This run uses the ASAP7 PDK with modified .lib files. The gates' delay, capacitance and power values were changed, so the results differ from those of the original ASAP7. The other PDK files (.lef, .gds, wire RC) are unchanged.

File: src/rtl/axistream_pkg.sv
// Shared definitions for the axistream pack/unpack blocks.
// Provides default element width and pack factor, the unpack FSM state type,
// and a clog2-style helper used to size element index counters.
package axistream_pkg;

    localparam int AXIS_DATA_WIDTH = 8;
    localparam int AXIS_NUM_PACK   = 4;

    typedef enum logic {
        ST_EMPTY = 1'b0,
        ST_DRAIN = 1'b1
    } unpack_state_t;

    // Width of an index that can address n elements; never narrower than one
    // bit so a counter declaration stays legal for any pack factor.
    function automatic int idx_width(input int n);
        int w;
        w = 0;
        while ((1 << w) < n) begin
            w = w + 1;
        end
        if (w < 1) begin
            w = 1;
        end
        return w;
    endfunction

endpackage

File: src/rtl/axistream_unpack.sv
// Purpose: splits each NUM_PACK-element packed word into single elements, element 0 (LSBs) first.
// Latency: 1 cycle from src handshake to element 0 on dest; then one element per dest handshake.
// Backpressure: holds one word; src_tready rises only when empty or the last element leaves this cycle.
//
// Ports:
//   clk, rst_n                         - clock, asynchronous active-low reset
//   src_tvalid/src_tready/src_tdata/src_tlast     - packed word input stream
//   dest_tvalid/dest_tready/dest_tdata/dest_tlast - element output stream
// Build option: AXISTREAM_UNPACK_WORD_TLAST_EN marks the last element of every
// word with dest_tlast; otherwise only words captured with src_tlast=1 do.
module axistream_unpack
    import axistream_pkg::*;
#(
    parameter int DATA_WIDTH = AXIS_DATA_WIDTH,
    parameter int NUM_PACK   = AXIS_NUM_PACK
) (
    input  logic                         clk,
    input  logic                         rst_n,
    input  logic                         src_tvalid,
    output logic                         src_tready,
    input  logic [NUM_PACK*DATA_WIDTH-1:0] src_tdata,
    input  logic                         src_tlast,
    output logic                         dest_tvalid,
    input  logic                         dest_tready,
    output logic [DATA_WIDTH-1:0]        dest_tdata,
    output logic                         dest_tlast
);

    localparam int                IDX_W    = idx_width(NUM_PACK);
    localparam logic [IDX_W-1:0]  IDX_LAST = IDX_W'(NUM_PACK - 1);

    unpack_state_t                   state_q, state_d;
    logic [IDX_W-1:0]                idx_q, idx_d;
    logic [NUM_PACK*DATA_WIDTH-1:0]  word_q, word_d;
    logic                            last_q, last_d;
    // Low through reset and until the first clock edge after release, so the
    // source is never told "ready" while the block is still held in reset.
    logic                            run_q, run_d;

    logic dest_hs;
    logic final_hs;
    logic src_hs;

    assign dest_hs  = (state_q == ST_DRAIN) && dest_tready;
    assign final_hs = dest_hs && (idx_q == IDX_LAST);
    assign src_hs   = src_tvalid && src_tready;

    // State register
    always_ff @(posedge clk or negedge rst_n) begin
        if (!rst_n) begin
            state_q <= ST_EMPTY;
            idx_q   <= '0;
            word_q  <= '0;
            last_q  <= 1'b0;
            run_q   <= 1'b0;
        end else begin
            state_q <= state_d;
            idx_q   <= idx_d;
            word_q  <= word_d;
            last_q  <= last_d;
            run_q   <= run_d;
        end
    end

    // Next-state logic. A src handshake can only occur when empty or on the
    // final-element handshake, so loading a new word takes priority and keeps
    // the block in DRAIN without a bubble.
    always_comb begin
        state_d = state_q;
        idx_d   = idx_q;
        word_d  = word_q;
        last_d  = last_q;
        run_d   = 1'b1;
        if (src_hs) begin
            state_d = ST_DRAIN;
            idx_d   = '0;
            word_d  = src_tdata;
            last_d  = src_tlast;
        end else if (dest_hs) begin
            if (idx_q == IDX_LAST) begin
                state_d = ST_EMPTY;
                idx_d   = '0;
            end else begin
                idx_d = idx_q + 1'b1;
            end
        end
    end

    // Output logic
    always_comb begin
        src_tready  = run_q && ((state_q == ST_EMPTY) || final_hs);
        dest_tvalid = (state_q == ST_DRAIN);
        dest_tdata  = word_q[int'(idx_q) * DATA_WIDTH +: DATA_WIDTH];
`ifdef AXISTREAM_UNPACK_WORD_TLAST_EN
        dest_tlast  = (state_q == ST_DRAIN) && (idx_q == IDX_LAST);
`else
        dest_tlast  = (state_q == ST_DRAIN) && (idx_q == IDX_LAST) && last_q;
`endif
    end

endmodule

File: config.mk
export PLATFORM = asap7
export DESIGN_NAME = axistream_unpack
export DESIGN_NICKNAME = d
export VERILOG_FILES = /design/src/rtl/axistream_pkg.sv /design/src/rtl/axistream_unpack.sv
export SDC_FILE = /design/constraint.sdc
export NUM_CORES = 1
export LEC_CHECK = 0
export ABC_AREA = 1
export ABC_CLOCK_PERIOD_IN_PS = 392
export BUFFER_PORTS_ARGS = -buffer_cell BUFx3_ASAP7_75t_R
export CORE_ASPECT_RATIO = 0.7
export CORE_MARGIN = 1.2
export CORE_UTILIZATION = 40
export CORNER = TC
export DETAILED_ROUTE_END_ITERATION = 12
export GPL_TIMING_DRIVEN = 0
export PLACE_DENSITY_LB_ADDON = 0.2
export SLEW_MARGIN = 20
export SYNTH_ARGS = -nofsm -noshare
export SYNTH_HDL_FRONTEND = slang
export SYNTH_SLANG_ARGS = --single-unit
export TC_NLDM_LIB_FILES = /design/modified/asap7sc7p5t_AO_RVT_TT_nldm_211120.lib /design/modified/asap7sc7p5t_INVBUF_RVT_TT_nldm_220122.lib /design/modified/asap7sc7p5t_OA_RVT_TT_nldm_211120.lib /design/modified/asap7sc7p5t_SIMPLE_RVT_TT_nldm_211120.lib /design/modified/asap7sc7p5t_SEQ_RVT_TT_nldm_220123.lib
File: constraint.sdc
# times in ps, capacitances in fF
create_clock -name clk -period 392 [get_ports clk]
set_clock_uncertainty 15 [all_clocks]
set_input_delay 78.4 -clock clk [delete_from_list [all_inputs] [get_ports clk]]
set_output_delay 78.4 -clock clk [all_outputs]
set_load 5 [all_outputs]
File: asap7_excerpts/config.mk
# From asap7/config.mk (excerpt)
# A value set with ?= is a default, which the design's own settings replace.
export DONT_USE_CELLS          = *x1p*_ASAP7* *xp*_ASAP7*
export DONT_USE_CELLS          += SDF* ICG*
export PLACE_DENSITY ?= 0.60
export MIN_ROUTING_LAYER       ?= M2
export MIN_CLK_ROUTING_LAYER   ?= M4
export MAX_ROUTING_LAYER       ?= M7
File: asap7_excerpts/tech.lef
# From asap7/lef/asap7_tech_1x_201209.lef (excerpt)
LAYER M1
  TYPE ROUTING ;
  DIRECTION VERTICAL ;
  PITCH 0.036 ;
  WIDTH 0.018 ;
END M1
LAYER M2
  TYPE ROUTING ;
  DIRECTION HORIZONTAL ;
  WIDTH 0.018 ;
  PITCH 0.045 0.036 ;
END M2
LAYER M3
  TYPE ROUTING ;
  DIRECTION VERTICAL ;
  PITCH 0.036 ;
  WIDTH 0.018 ;
END M3
LAYER M4
  TYPE ROUTING ;
  DIRECTION HORIZONTAL ;
  PITCH 0.048 ;
  WIDTH 0.024 ;
END M4
LAYER M5
  TYPE ROUTING ;
  DIRECTION VERTICAL ;
  PITCH 0.048 ;
  WIDTH 0.024 ;
END M5
LAYER M6
  TYPE ROUTING ;
  DIRECTION HORIZONTAL ;
  PITCH 0.064 ;
  WIDTH 0.032 ;
END M6
LAYER M7
  TYPE ROUTING ;
  DIRECTION VERTICAL ;
  PITCH 0.064 ;
  WIDTH 0.032 ;
  TYPE ROUTING ;
  DIRECTION VERTICAL ;
END M7
# From asap7/lef/asap7sc7p5t_28_R_1x_220121a.lef (excerpt)
SITE asap7sc7p5t
  CLASS CORE ;
  SIZE 0.054 BY 0.270 ;
END asap7sc7p5t
File: asap7_excerpts/setRC.tcl
# From asap7/setRC.tcl (excerpt)
# kohm/um and fF/um, for estimates until the routed wires are extracted.
set_layer_rc -layer M2 -resistance 4.62311E-02 -capacitance 1.84542E-01
set_layer_rc -layer M3 -resistance 3.63251E-02 -capacitance 1.53955E-01
set_layer_rc -layer M4 -resistance 2.03083E-02 -capacitance 1.89434E-01
set_layer_rc -layer M5 -resistance 1.93005E-02 -capacitance 1.71593E-01
set_layer_rc -layer M6 -resistance 1.18619E-02 -capacitance 1.76146E-01
set_layer_rc -layer M7 -resistance 1.25311E-02 -capacitance 1.47030E-01
set_wire_rc -signal -resistance 3.23151E-02 -capacitance 1.73323E-01
set_wire_rc -clock -resistance 5.13971E-02 -capacitance 1.44549E-01
File: asap7_excerpts/modified/cells.lib
/* modified .lib: these are not the original PDK's values */
/* Excerpt of the modified library that the flow read. Cells: for some kinds of gate, the type with
   the most instances after synthesis of the first run. It also covers part of the worst setup path
   after synthesis of the first run. Some of that path's arcs have their delay table, with only the
   index points near the path's slews and loads. Further tables are examples, with their first few
   index points only. All files have the units and conditions of the first. Everything else is left
   out. */
/* /design/modified/asap7sc7p5t_AO_RVT_TT_nldm_211120.lib (modified) */
library (asap7sc7p5t_AO_RVT_TT_nldm_211120) {
  delay_model : table_lookup;
  capacitive_load_unit (1,ff);
  leakage_power_unit : "1pW";
  time_unit : "1ps";
  voltage_unit : "1V";
  input_threshold_pct_fall : 50;
  input_threshold_pct_rise : 50;
  nom_voltage : 0.7;
  output_threshold_pct_fall : 50;
  output_threshold_pct_rise : 50;
  slew_lower_threshold_pct_fall : 10;
  slew_lower_threshold_pct_rise : 10;
  slew_upper_threshold_pct_fall : 90;
  slew_upper_threshold_pct_rise : 90;
  lu_table_template (delay_template_7x7_x1) {
    variable_1 : input_net_transition;
    variable_2 : total_output_net_capacitance;
  }
  cell (AO21x1_ASAP7_75t_R) {
    area : 0.08748;
    leakage_power () {
      value : 163.8;
    }
    pin (Y) {
      direction : output;
      function : "(A1 * A2) + (B)";
      timing () {
        related_pin : "A1";
        timing_sense : positive_unate;
        timing_type : combinational;
        cell_rise (delay_template_7x7_x1) {
          index_1 ("5, 10");
          index_2 ("0.72, 1.44, 2.88");
          values ( \
            "12.1165, 14.4947, 18.816", \
            "12.9216, 15.2986, 19.616" \
          );
        }
      }
    }
    pin (A1) {
      direction : input;
      capacitance : 0.489302;
    }
    pin (A2) {
      direction : input;
      capacitance : 0.501618;
    }
    pin (B) {
      direction : input;
      capacitance : 0.502249;
    }
  }
}
/* /design/modified/asap7sc7p5t_INVBUF_RVT_TT_nldm_220122.lib (modified) */
library (asap7sc7p5t_INVBUF_RVT_TT_nldm_211120) {
  lu_table_template (delay_template_7x7_x1) {
    variable_1 : input_net_transition;
    variable_2 : total_output_net_capacitance;
  }
  cell (BUFx12f_ASAP7_75t_R) {
    area : 0.26244;
    leakage_power () {
      value : 2087.29;
    }
    pin (Y) {
      direction : output;
      function : "A";
      timing () {
        related_pin : "A";
        timing_sense : positive_unate;
        timing_type : combinational;
        cell_rise (delay_template_7x7_x1) {
          index_1 ("5, 10");
          index_2 ("5.76, 11.52, 23.04");
          values ( \
            "11.2378, 13.1536, 16.4812", \
            "12.5511, 14.4648, 17.7959" \
          );
        }
      }
    }
    pin (A) {
      direction : input;
      capacitance : 2.57717;
    }
  }
  cell (INVx1_ASAP7_75t_R) {
    area : 0.04374;
    leakage_power () {
      value : 81.3425;
    }
    pin (Y) {
      direction : output;
      function : "!A";
    }
    pin (A) {
      direction : input;
      capacitance : 0.700519;
    }
  }
  cell (INVx2_ASAP7_75t_R) {
    area : 0.05832;
    pin (Y) {
      direction : output;
      function : "!A";
      timing () {
        related_pin : "A";
        timing_sense : negative_unate;
        timing_type : combinational;
        cell_rise (delay_template_7x7_x1) {
          index_1 ("5, 10");
          index_2 ("2.88, 5.76, 11.52, 23.04");
          values ( \
            "7.43764, 12.0117, 20.9811, 38.9585", \
            "8.83805, 13.3832, 22.4137, 40.3602" \
          );
        }
      }
    }
    pin (A) {
      direction : input;
      capacitance : 1.34788;
    }
  }
}
/* /design/modified/asap7sc7p5t_OA_RVT_TT_nldm_211120.lib (modified) */
library (asap7sc7p5t_OA_RVT_TT_nldm_211120) {
  lu_table_template (delay_template_7x7_x1) {
    variable_1 : input_net_transition;
    variable_2 : total_output_net_capacitance;
  }
  power_lut_template (power_template_7x7_x1) {
    variable_1 : input_transition_time;
    variable_2 : total_output_net_capacitance;
  }
  cell (OAI21x1_ASAP7_75t_R) {
    area : 0.11664;
    leakage_power () {
      value : 317.993;
    }
    pin (Y) {
      direction : output;
      function : "(!A1 * !A2) + (!B)";
      timing () {
        related_pin : "A1";
        timing_sense : negative_unate;
        timing_type : combinational;
        cell_rise (delay_template_7x7_x1) {
          index_1 ("5, 10, 20");
          index_2 ("0.72, 1.44, 2.88");
          values ( \
            "6.92217, 8.83154, 12.6209", \
            "7.93856, 9.86709, 13.6804", \
            "10.0468, 12.0754, 15.902" \
          );
        }
      }
      internal_power () {
        related_pin : "B";
        when : "(!A1 * A2)";
        rise_power (power_template_7x7_x1) {
          index_1 ("5, 10");
          index_2 ("0.72, 1.44");
          values ( \
            "0.227811, 0.230258", \
            "0.221175, 0.225606" \
          );
        }
      }
    }
    pin (A1) {
      direction : input;
      capacitance : 1.05678;
    }
    pin (A2) {
      direction : input;
      capacitance : 0.904872;
    }
    pin (B) {
      direction : input;
      capacitance : 1.18816;
    }
  }
}
/* /design/modified/asap7sc7p5t_SIMPLE_RVT_TT_nldm_211120.lib (modified) */
library (asap7sc7p5t_SIMPLE_RVT_TT_nldm_211120) {
  lu_table_template (delay_template_7x7_x1) {
    variable_1 : input_net_transition;
    variable_2 : total_output_net_capacitance;
  }
  power_lut_template (power_template_7x7_x1) {
    variable_1 : input_transition_time;
    variable_2 : total_output_net_capacitance;
  }
  cell (AND2x2_ASAP7_75t_R) {
    area : 0.08748;
    leakage_power () {
      value : 193.224;
    }
    pin (Y) {
      direction : output;
      function : "(A * B)";
    }
    pin (A) {
      direction : input;
      capacitance : 0.531659;
    }
    pin (B) {
      direction : input;
      capacitance : 0.578954;
    }
  }
  cell (AND3x1_ASAP7_75t_R) {
    area : 0.08748;
    pin (Y) {
      direction : output;
      function : "(A * B * C)";
      timing () {
        related_pin : "A";
        timing_sense : positive_unate;
        timing_type : combinational;
        cell_rise (delay_template_7x7_x1) {
          index_1 ("20, 40");
          index_2 ("2.88, 5.76");
          values ( \
            "40.9535, 54.3063", \
            "46.6785, 60.0551" \
          );
        }
      }
    }
    pin (A) {
      direction : input;
      capacitance : 0.648731;
    }
    pin (B) {
      direction : input;
      capacitance : 0.608317;
    }
    pin (C) {
      direction : input;
      capacitance : 0.607519;
    }
  }
  cell (NAND2x2_ASAP7_75t_R) {
    area : 0.1458;
    pin (Y) {
      direction : output;
      function : "(!A) + (!B)";
      timing () {
        related_pin : "B";
        timing_sense : negative_unate;
        timing_type : combinational;
        cell_fall (delay_template_7x7_x1) {
          index_1 ("20, 40");
          index_2 ("1.44, 2.88, 5.76");
          values ( \
            "7.25669, 9.29222, 12.5168", \
            "9.12926, 11.9464, 16.3366" \
          );
        }
      }
    }
    pin (A) {
      direction : input;
      capacitance : 1.86439;
    }
    pin (B) {
      direction : input;
      capacitance : 1.97833;
    }
  }
  cell (NAND3x1_ASAP7_75t_R) {
    area : 0.16038;
    leakage_power () {
      value : 135.704;
    }
    pin (Y) {
      direction : output;
      function : "(!A) + (!B) + (!C)";
      internal_power () {
        related_pin : "C";
        rise_power (power_template_7x7_x1) {
          index_1 ("5, 10, 20");
          index_2 ("0.72, 1.44");
          values ( \
            "0.25872, 0.258695", \
            "0.253827, 0.255047", \
            "0.251089, 0.249877" \
          );
        }
      }
    }
    pin (A) {
      direction : input;
      capacitance : 1.25477;
    }
    pin (B) {
      direction : input;
      capacitance : 1.22252;
    }
    pin (C) {
      direction : input;
      capacitance : 1.17176;
    }
  }
  cell (NOR2x1_ASAP7_75t_R) {
    area : 0.08748;
    leakage_power () {
      value : 102.578;
    }
    pin (Y) {
      direction : output;
      function : "(!A * !B)";
      timing () {
        related_pin : "A";
        timing_sense : negative_unate;
        timing_type : combinational;
        cell_rise (delay_template_7x7_x1) {
          index_1 ("5, 10");
          index_2 ("0.72, 1.44, 2.88");
          values ( \
            "8.64141, 11.2537, 16.3999", \
            "10.0414, 12.6743, 17.8473" \
          );
        }
      }
    }
    pin (A) {
      direction : input;
      capacitance : 0.921251;
    }
    pin (B) {
      direction : input;
      capacitance : 0.935806;
    }
  }
  cell (TIEHIx1_ASAP7_75t_R) {
    area : 0.04374;
    leakage_power () {
      value : 2.19208;
    }
    pin (H) {
      direction : output;
      function : "1";
    }
  }
}
/* /design/modified/asap7sc7p5t_SEQ_RVT_TT_nldm_220123.lib (modified) */
library (asap7sc7p5t_SEQ_RVT_TT_nldm_220123) {
  lu_table_template (delay_template_7x7) {
    variable_1 : input_net_transition;
    variable_2 : total_output_net_capacitance;
  }
  power_lut_template (passive_power_template_7x1) {
    variable_1 : input_transition_time;
  }
  cell (DFFASRHQNx1_ASAP7_75t_R) {
    area : 0.37908;
    leakage_power () {
      value : 574.224;
    }
    pin (QN) {
      direction : output;
      function : "IQN";
      timing () {
        related_pin : "CLK";
        timing_sense : non_unate;
        timing_type : rising_edge;
        cell_fall (delay_template_7x7) {
          index_1 ("5, 10");
          index_2 ("5.76, 11.52");
          values ( \
            "72.5808, 92.034", \
            "74.1371, 93.5946" \
          );
        }
      }
    }
    pin (CLK) {
      direction : input;
      capacitance : 0.513818;
      internal_power () {
        when : "(!D * !RESETN * !SETN * !QN)";
        rise_power (passive_power_template_7x1) {
          index_1 ("5, 10, 20");
          values ( \
            "0.226962, 0.224492, 0.220344" \
          );
        }
      }
    }
    pin (D) {
      direction : input;
      capacitance : 0.623464;
    }
    pin (RESETN) {
      direction : input;
      capacitance : 0.821167;
    }
    pin (SETN) {
      direction : input;
      capacitance : 1.19819;
    }
    ff (IQN,IQNN) {
      clear : "!SETN";
      clocked_on : "CLK";
      next_state : "!D";
      preset : "!RESETN";
    }
  }
}
The following results are with the modified .lib, not the original.
=== Yosys cells after proc, flatten, opt, wreduce, memory -nomap -nowiden ===
Cells that the tools add are included.

* Bits in registers: 37
* Bits of input ports: 37
* Word-level logic and storage cells: 25

* Add/subtract/negate cells: 1
* Equal/unequal tests: 1
* Shift operators: 1
* Mux-type cells: 6
* Bitwise gates (word level): 1
* Reductions and logical operators: 10

{| class="wikitable"
|+ Operators with widths
! cell !! number
|-
| $shiftx 32x6->8 || 1
|-
| $logic_and 1x1->1 || 6
|-
| $mux 2 || 3
|-
| $reduce_bool 2->1 || 2
|-
| $mux 1 || 3
|-
| $add 2x1->2 const B || 1
|-
| $eq 2x2->1 const B || 1
|-
| $reduce_and 2->1 || 1
|-
| $logic_or 1x1->1 || 1
|-
| $not 1->1 || 1
|}

=== Logic depth before layout (Yosys ltp) ===
Gate-level depths: netlist of the first run.

* Word-level depth: 7
* Gate-level depth with buffers: 7
* Depth with buffers taken out: 6

=== Least setup slack after synthesis of the first run ===
No wires, ideal clock.

* Path type: reg2out
* Start: register idx_q[0]
* End: output dest_tlast
* Arrival time: 171.3 ps
* Required time: 298.6 ps
* Slack: 127.3 ps
* Cell stages (with the launch flop): 5
* Path through: DFFASRHQNx1 > INVx4 > NAND2x2 > INVx2 > AND3x1

* Longest elaborated chain between the ends: 3

{| class="wikitable"
|+ Ends and longest elaborated chain
! what !! line !! text
|-
| start, declared || axistream_unpack.sv:33 || <nowiki>logic [IDX_W-1:0] idx_q, idx_d;</nowiki>
|-
| start signal, assigned || axistream_unpack.sv:58 || <nowiki>idx_q <= idx_d;</nowiki>
|-
| $eq 2x2->1 || axistream_unpack.sv:97 || <nowiki>dest_tlast = (state_q == ST_DRAIN) && (idx_q == IDX_LAST) && last_q;</nowiki>
|-
| $logic_and 1x1->1 (2 in a row) || axistream_unpack.sv:97 ||
|-
| end, declared || axistream_unpack.sv:26 || <nowiki>output logic dest_tlast</nowiki>
|}

No other way between the ends.

=== Worst setup path in the final report of the first run ===
* Start: register idx_q[0]
* End: output dest_tdata[7]

* Longest elaborated chain between the ends: 1

{| class="wikitable"
|+ Ends and longest elaborated chain
! what !! line !! text
|-
| $shiftx 32x6->8 || axistream_unpack.sv:93 || <nowiki>dest_tdata = word_q[int'(idx_q) * DATA_WIDTH +: DATA_WIDTH];</nowiki>
|-
| end, declared || axistream_unpack.sv:25 || <nowiki>output logic [DATA_WIDTH-1:0] dest_tdata,</nowiki>
|}

No other way between the ends.

=== Cells and area after synthesis of the first run, for the excerpt's cell types ===
{| class="wikitable"
|+ Instances and area
! library cell !! number !! area (um^2)
|-
| DFFASRHQNx1 || 37 || 14.026
|-
| INVx1 || 36 || 1.575
|-
| NAND3x1 || 35 || 5.613
|-
| OAI21x1 || 35 || 4.082
|-
| NAND2x2 || 32 || 4.666
|-
| AO21x1 || 17 || 1.487
|-
| BUFx12f || 4 || 1.050
|-
| NOR2x1 || 3 || 0.262
|-
| INVx2 || 2 || 0.117
|-
| AND2x2 || 1 || 0.087
|-
| AND3x1 || 1 || 0.087
|-
| TIEHIx1 || 1 || 0.044
|-
| other types (9) || 35 || 3.805
|-
| all cells || 239 || 36.902
|}

=== Worst setup path after synthesis of the first run, arc by arc ===
No wires, ideal clock.

* Path type: reg2out
* Launch clock arrival: 0.0 ps

{| class="wikitable"
|+ Arc by arc
! library cell !! arc !! edges !! slew at the input (ps) !! fanout !! load (fF) !! arc delay (ps)
|-
| DFFASRHQNx1 || CLK to QN || rise to fall || 0.0 || 9 || 6.63 || 74.0
|-
| INVx4 || A to Y || fall to rise || 55.6 || 6 || 5.76 || 18.2
|-
| NAND2x2 || B to Y || rise to fall || 21.0 || 2 || 2.25 || 8.5
|-
| INVx2 || A to Y || fall to rise || 9.7 || 9 || 8.19 || 17.1
|-
| AND3x1 || A to Y || rise to rise || 29.6 || 1 || 5.00 || 53.5
|}

* Arrival time: 171.3 ps
* Required time: 298.6 ps
* Slack: 127.3 ps

The following results are with the modified .lib, not the original.
==> results of run 1 <==
-- worst max-delay path, stage by stage (launching register included) --
cell	delay [ps]
DFFASRHQNx1	84
INVx4	19
NOR2x1	44
AOI22x1	20
NAND2x1	12
BUFx3	17
-- routing by layer --
layer  global-route usage [%]  vias to the layer above
M4                       2.42                       32
M3                       10.9                       99
M1                          -                      911
M5                       1.76                        0
M2                       15.3                     1291
M7                          0                        -
M6                          0                        0
-- stage by stage --
stage	util (%)	power [mW]	hold WS, ps	setup WS (ps)	instance area, sq um
after global routing	50.4	0.653	29.7	51.1	45.0
after detailed placement	49.6	0.567	37.7	106	44.2
after global placement	49.6	0.564	37.5	106	44.2
final	50.4	0.623	29.5	59.3	45.0
after CTS	50.4	0.630	31.0	59.0	45.0
after floorplan	-	0.489	35.4	127	38.5
-- how the worst min path moves through the flow --
stage	start	end	depth (start not counted)
6_report	rst_n	word_q[5]$_DFFE_PN0P_	1
5_1_grt	rst_n	word_q[5]$_DFFE_PN0P_	1
4_1_cts	rst_n	word_q[5]$_DFFE_PN0P_	1
3_5_place_dp	run_q$_DFF_PN0_	dest_tvalid$_DFFE_PN0P_	1
3_3_place_gp	run_q$_DFF_PN0_	dest_tvalid$_DFFE_PN0P_	1
2_1_floorplan	run_q$_DFF_PN0_	dest_tvalid$_DFFE_PN0P_	1
-- kinds of logic (layout without fill, tap and decap cells) --
group,count (synthesis),in the layout,share of synthesized area [%]
buf+inv,55,109,10.8
other cells,1,38,0.119
simple gates,83,83,31.6
flops,37,37,38.0
compound gates,63,63,19.4
-- cells in the final DEF, fill, tap and decap left out, types with 3 or more instances in the layout --
cell / instances
TIEHIx1: 38
AOI22x1: 9
NAND2x2: 32
DFFASRHQNx1: 37
BUFx2: 7
BUFx6f: 3
NOR2x1: 3
BUFx12f: 4
INVx1: 36
AO21x1: 17
BUFx3: 50
BUFx4: 5
NAND3x1: 35
NAND2x1: 11
OAI21x1: 35
-- layout make-up --
| class | count | area, sq um |
|---|---|---|
| Multi-Input combinational cell | 146 | 18.9 |
| Inverter | 40 | 1.85 |
| Fill cell | 487 | 44.3 |
| Tap cell | 58 | 1.69 |
| Sequential cell | 37 | 14.0 |
| Timing Repair Buffer | 46 | 4.02 |
| Tie cell | 38 | 1.66 |
| Clock buffer | 8 | 0.729 |
| Buffer | 15 | 2.13 |
-- sequential cells by signal, summed over array words and instances, names as in the netlist --
signal       count
dest_tvalid      1
idx_q            2
last_q           1
run_q            1
word_q          32
-- report_power, final --
group / leakage, nW / internal, mW / switching, mW
registers: 12.5 / 0.153 / 0.0307
logic: 43.0 / 0.122 / 0.255
clock network: 2.04 / 0.0240 / 0.0381
==> flow_summary.toml, run 1 <==
[outcome]
run_status = "completed"

[route]
dr.first_iter.drc_count = 53
vias = 2333
top_layer = "M5"
wl_m2_microns = 312
viasPerCell = 6.01
antenna_left = 0
drcViolationCount = 0
dr.pass1.iters = 3
wl_m4_microns = 53
routed_wl_microns = 695
route.m3.wl_microns = 302
wl_per_cell_microns = 1.79

[flow_run]
drv_cap = 0

[clocking]
cts_tree = "built"
postCtsSetupBuffers = 0
htreeDepth = 2
clock-sinks = 37
clock_path_buffers = 2
cts.hold.buffers_added = 0
cts_buffers = 5
clkTransAtPathRegs_ps = 17
root_buffer = "BUFx4"
worstSkewPairLatency_ps = 41
cts_resized = 0

[min_path]
holdCritPathClass = "in -> async"

[synthesis]
synthFlopType = "DFFASRHQNx1"
async_flop_share_pct = 100
syn_avg_cell_area_sq_um = 0.154
synth_top_area_cell = "DFFASRHQNx1"
ys_warn_count = 1
synth_top_area_share_pct = 38.0
synth.most_common_cell = "DFFASRHQNx1"
synth_seq_cells = 37
yosys-top-cells-area = "DFFASRHQNx1, NAND3x1, NAND2x2"
synth_cell_types = 21
ys_top_cells_by_count = "DFFASRHQNx1, INVx1, NAND3x1, OAI21x1, NAND2x2"
ys_seq_area_share_pct = 38.0
netlist_area_sq_um = 36.9
syn_inst = 239

[global_route]
grt_overflow_total = 0
grt_max_degree = 38
grt_pass1_vias = 2327
grt_pass1_wl_microns = 1130
grt.total_usage_pct = 6.19

[floorplan]
die_y_microns = 10.4
die_area_sq_um = 145
initial_core_util_pct = 41.4
core-area_sq_um = 89.2
rows = 29
die_width_microns = 13.9
ios = 48

[placement]
io_buffers = 46
dp_cells = 380
gp_congestion = 0.537
dpl.hpwl_microns = 543

[finish]
drive_gt1_share_pct = 32.1
n_antenna_cell = 0
nets = 366
syn_to_final_growth_pct = 21.8
fin_cells = 388

[setup_path]
reg2reg_to = "word_q[6]$_DFFE_PN0P_"
end_kind = "output port"
required_ps = 299
reg2reg_depth = 7
cp-endpoint = "dest_tdata[7]"
crit_fanout = 9
cp.arrival_ps = 239
criticalPathCategory = "reg -> out"
rrSetupSlack_ps = 175
worstSetupStartpointType = "register"
r2r-start = "idx_q[0]$_DFFE_PN0P_"
cp-startpoint = "idx_q[0]$_DFFE_PN0P_"

[timing]
slew_viol_final = 0
finalSetupTns_ps = 0
fmax_mhz = 3010
max_slew_margin_pct = 67.9
setup_viol = 0
hold_viol_final = 0
rsz0062_at_grt = "no"
worstMarginPinSlew_ps = 103
fin_crit_ps = 333
post-route-period-util_pct = 84.9

[pwr]
vdd_drop_max_v = 0.00337
power_density_nw_per_um2 = 13900
leakagePower_nw = 57.5
Power figures use the tool's default switching activity.
==> inputs of run 2 (changes only) <==
Settings changed: ABC_CLOCK_PERIOD_IN_PS 392 to 315.
Clock period 392 ps to 315 ps, I/O delays scaled along.
The following results are with the modified .lib, not the original.
==> flow_summary.toml, run 2 (synthesis results as in run 1) <==
[outcome]
run_status = "completed"

[pwr]
power.total_mw = 0.779
power_density_nw_per_um2 = 17300
leakagePower_nw = 57.8
vdd_drop_max_v = 0.00424

[floorplan]
rows = 29
ios = 48
die_area_sq_um = 145
die_y_microns = 10.4
core-area_sq_um = 89.2
initial_core_util_pct = 41.4
die_width_microns = 13.9

[finish]
final_common_cell = "BUFx3"
utilization_pct = 50.5
final_area_sq_um = 45.1
n_antenna_cell = 0
nets = 367
syn_to_final_growth_pct = 22.1
final_cell_mix = "BUFx3, TIEHIx1, DFFASRHQNx1"
reg_top3 = "word_q (32), idx_q (2)"
drive_gt1_share_pct = 32.3
largest_reg_flops = 32
seq_area_sq_um = 14.0
multi_input_area_sq_um = 18.9
regMostFlops = "word_q"
fillers = 487

[global_route]
grt.total_usage_pct = 6.19
grt_overflow_total = 0
grt_max_degree = 38
grt_pass1_wl_microns = 1130
grt_pass1_vias = 2325

[route]
drcViolationCount = 0
viasPerCell = 6.03
wl_per_cell_microns = 1.80
antenna_left = 0
dr.first_iter.drc_count = 52
vias = 2346
dr.pass1.iters = 4
routed_wl_microns = 700

[clocking]
clock_path_buffers = 2
cts.hold.buffers_added = 0
htreeDepth = 2
cts_buffers = 5
cts_tree = "built"
worstSkewPairLatency_ps = 41
root_buffer = "BUFx4"
clock-sinks = 37
clkTransAtPathRegs_ps = 17

[setup_path]
criticalPathCategory = "reg -> out"
crit_buf_inv = 3
worstSetupStartpointType = "register"
required_ps = 237
end_kind = "output port"
crit_fanout = 10
slowest_delay_ps = 73
cp_slowest_cell = "DFFASRHQNx1"
critical_path.cell_chain = "INVx3 > NAND2x2 > INVx2 > AND3x1 > BUFx3"
cp.arrival_ps = 226
critPathTopFamily = "flip-flops"

[flow_run]
drv_cap = 0

[timing]
finalSetupTns_ps = 0
worstMarginPinSlew_ps = 101
setup_viol = 0
fmax_mhz = 3290
hold_viol_final = 0
rsz0062_at_grt = "no"
slew_viol_final = 0
post-route-period-util_pct = 96.4
max_slew_margin_pct = 68.3
fin_crit_ps = 304

[min_path]
holdCritPathClass = "in -> async"

[placement]
io_buffers = 46
gp_congestion = 0.537
placed_cell_area_sq_um = 44.2
dpl.hpwl_microns = 543
## run 2: cell count changes in the layout (fill, tap and decap cells not counted)
| cell | delta |
|---|---|
| BUFx3 | +1 |
## run 2: metrics by stage
step / cells / hold WS, ps / setup WS, ps
after global routing: 389 / 14.3 / 3.07
after detailed placement: 380 / 37.7 / 44.0
after CTS: 389 / 15.6 / 10.8
after floorplan: 276 / 29.0 / 65.7
final: 389 / 14.7 / 11.4
after global placement: 380 / 37.5 / 44.0
## run 2: worst paths after layout
| kind | startpoint | to | slack [ps] | cells past startpoint |
|---|---|---|---|---|
| worst max-delay path | idx_q[1]$_DFFE_PN0P_ | dest_tlast | 11 | 5 |
| worst min-delay path | rst_n | word_q[5]$_DFFE_PN0P_ | 15 | 1 |
| worst max register to register | idx_q[1]$_DFFE_PN0P_ | word_q[6]$_DFFE_PN0P_ | 105 | 7 |
| worst min register to register | run_q$_DFF_PN0_ | dest_tvalid$_DFFE_PN0P_ | 36 | 1 |
| max in group asynchronous | rst_n | word_q[18]$_DFFE_PN0P_ | 244 | 1 |
| min in group clk | src_tdata[20] | word_q[20]$_DFFE_PN0P_ | 18 | 3 |
## run 2: what timing repair did
action | CTS | global route
setup buffers | 1 | 0
gates resized for setup | 0 | 0
endpoints found under the setup margin | 7 | 0
## run 2: metal layers
metal	track usage (%)	vias up	wire, microns
M3	10.9	95	302
M6	0	0	0
M2	15.3	1307	319
M4	2.42	31	50
M5	1.76	0	27
M7	0	-	0
M1	-	913	-
## run 2: power by group
group          internal, mW  total [mW]  switching, mW
clock                0.0299      0.0783         0.0484
combinational         0.154       0.475          0.321
sequential            0.191       0.225         0.0343
total                 0.374       0.779          0.404
## run 2: layout make-up
cell class	count	share of cell area [%]
Multi-Input combinational cell	146	41.8
Buffer	15	4.72
Tie cell	38	3.69
Clock buffer	8	1.62
Inverter	40	4.11
Sequential cell	37	31.1
Timing Repair Buffer	47	9.13
Tap cell	58	3.75
==> inputs of run 3 (changes only) <==
==> constraint.sdc (replaced) <==
# times in ps, capacitances in fF
create_clock -name clk -period 315 [get_ports clk]
set_clock_uncertainty 15 [all_clocks]
set_input_delay 31.5 -clock clk [delete_from_list [all_inputs] [get_ports clk]]
set_output_delay 31.5 -clock clk [all_outputs]
set_load 5 [all_outputs]
The following results are with the modified .lib, not the original.
==> flow_summary.toml, run 3 (synthesis results as in run 1) <==
[setup_path]
critPathTopFamily = "flip-flops"
crit_buf_inv = 2
worstSetupStartpointType = "register"
cp_slowest_cell = "DFFASRHQNx1"
slowest_delay_ps = 83
criticalPathCategory = "reg -> out"
required_ps = 269
end_kind = "output port"
critical_path.cell_chain = "INVx4 > NOR2x1 > AOI22x1 > NAND2x1 > BUFx3"
crit_fanout = 9
cp.arrival_ps = 239

[pwr]
vdd_drop_max_v = 0.00421
power_density_nw_per_um2 = 16200
leakagePower_nw = 66.7

[route]
wl_per_cell_microns = 1.66
viasPerCell = 5.86
drcViolationCount = 0
vias = 2557
route.m3.wl_microns = 317
wl_m4_microns = 50
antenna_left = 0
dr.first_iter.drc_count = 54
wl_m2_microns = 327
routed_wl_microns = 724
dr.pass1.iters = 3

[global_route]
grt_overflow_total = 0
grt_pass1_vias = 2496
grt.total_usage_pct = 6.39
grt_pass1_wl_microns = 1170
grt_max_degree = 23

[placement]
io_buffers = 46
gp_congestion = 0.537
place_ws_ps = 75.5
dp_cells = 380
dpl.hpwl_microns = 543

[timing]
worstMarginPinSlew_ps = 85.2
slew_viol_final = 0
hold_slack_ps = 0.948
fin_crit_ps = 285
setup_viol = 0
fmax_mhz = 3510
post-route-period-util_pct = 90.5
rsz0062_at_grt = "no"
max_slew_margin_pct = 73.4
finalSetupTns_ps = 0
setup_slack_ps = 29.9
hold_viol_final = 0

[clocking]
cts_buffers = 5
root_buffer = "BUFx4"
clock_path_buffers = 2
htreeDepth = 2
cts_tree = "built"
clock-sinks = 37
clkTransAtPathRegs_ps = 17
cts_resized = 0
worstSkewPairLatency_ps = 41

[floorplan]
core-area_sq_um = 89.2
die_width_microns = 13.9
die_y_microns = 10.4
ios = 48
initial_core_util_pct = 41.4
die_area_sq_um = 145
rows = 29

[finish]
final_cell_mix = "BUFx2, BUFx3, TIEHIx1"
seq_area_sq_um = 14.0
final_common_cell = "BUFx2"
drive_gt1_share_pct = 40.7
multi_input_area_sq_um = 18.9
n_antenna_cell = 0
utilization_pct = 54.3
largest_reg_flops = 32
fillers = 487
syn_to_final_growth_pct = 31.3
nets = 414
fin_cells = 436
regMostFlops = "word_q"
reg_top3 = "word_q (32), idx_q (2)"

[outcome]
run_status = "completed"

[min_path]
holdCritPathClass = "in -> reg"

[flow_run]
drv_cap = 0
[run 3: changes by cell type in the layout (fill, tap and decap cells not counted), sizes merged]
cell,delta
BUF,+47
[run 3: area by class of cell]
type | instances | share of cell area, %
well taps | 58 | 3.49
flip-flops and latches | 37 | 28.9
plain buffers | 15 | 4.39
clock buffers | 8 | 1.50
multi-input cells | 146 | 38.9
inverters | 40 | 3.82
repair buffers | 94 | 15.5
tie cells | 38 | 3.43
[run 3: what timing repair did]
item / CTS / global route
endpoints found under the hold margin: 71 / 3
setup endpoints to repair: 0 / 0
hold buffers: 45 / 3
setup buffers: 0 / 0
[run 3: power breakdown]
part	total, mW	switching [mW]	internal, mW
Combinational	0.479	0.321	0.158
Clock	0.0778	0.0479	0.0299
Sequential	0.229	0.0381	0.191
Total	0.786	0.407	0.379
[run 3: final timing paths]
kind | start | end | slack, ps | cells after the start
hold reg to reg | run_q$_DFF_PN0_ | dest_tvalid$_DFFE_PN0P_ | 36 | 1
min in group asynchronous | rst_n | idx_q[0]$_DFFE_PN0P_ | 9 | 4
max in group asynchronous | rst_n | word_q[13]$_DFFE_PN0P_ | 219 | 5
hold / removal | src_tdata[17] | word_q[17]$_DFFE_PN0P_ | 0.9 | 4
setup reg to reg | idx_q[0]$_DFFE_PN0P_ | word_q[2]$_DFFE_PN0P_ | 99 | 7
setup / recovery | idx_q[0]$_DFFE_PN0P_ | dest_tdata[7] | 30 | 5
[run 3: through the flow]
| step | total power [mW] | area (sq um) |
|---|---|---|
| 3_5_place_dp | 0.706 | 44.2 |
| 2_1_floorplan | 0.609 | 38.5 |
| 4_1_cts | 0.793 | 48.2 |
| 3_3_place_gp | 0.701 | 44.2 |
| 5_1_grt | 0.823 | 48.5 |
| 6_report | 0.786 | 48.5 |
[run 3: routing by layer]
metal | vias up | global-route usage [%] | part of all wire (%)
M3 | 106 | 11.3 | 44
M6 | 0 | 0 | 0
M2 | 1412 | 15.7 | 45
M1 | 1007 | - | -
M5 | 0 | 1.88 | 3.9
M4 | 32 | 2.39 | 6.9
M7 | - | 0 | 0
[run 3: worst reg2reg max path, stage by stage (launching register included)]
cell and delay, ps:
DFFASRHQNx1 83, INVx4 19, NAND2x2 12, OAI21x1 12, NAND2x2 18, BUFx6f 21
OAI21x1 14, NAND2x2 8
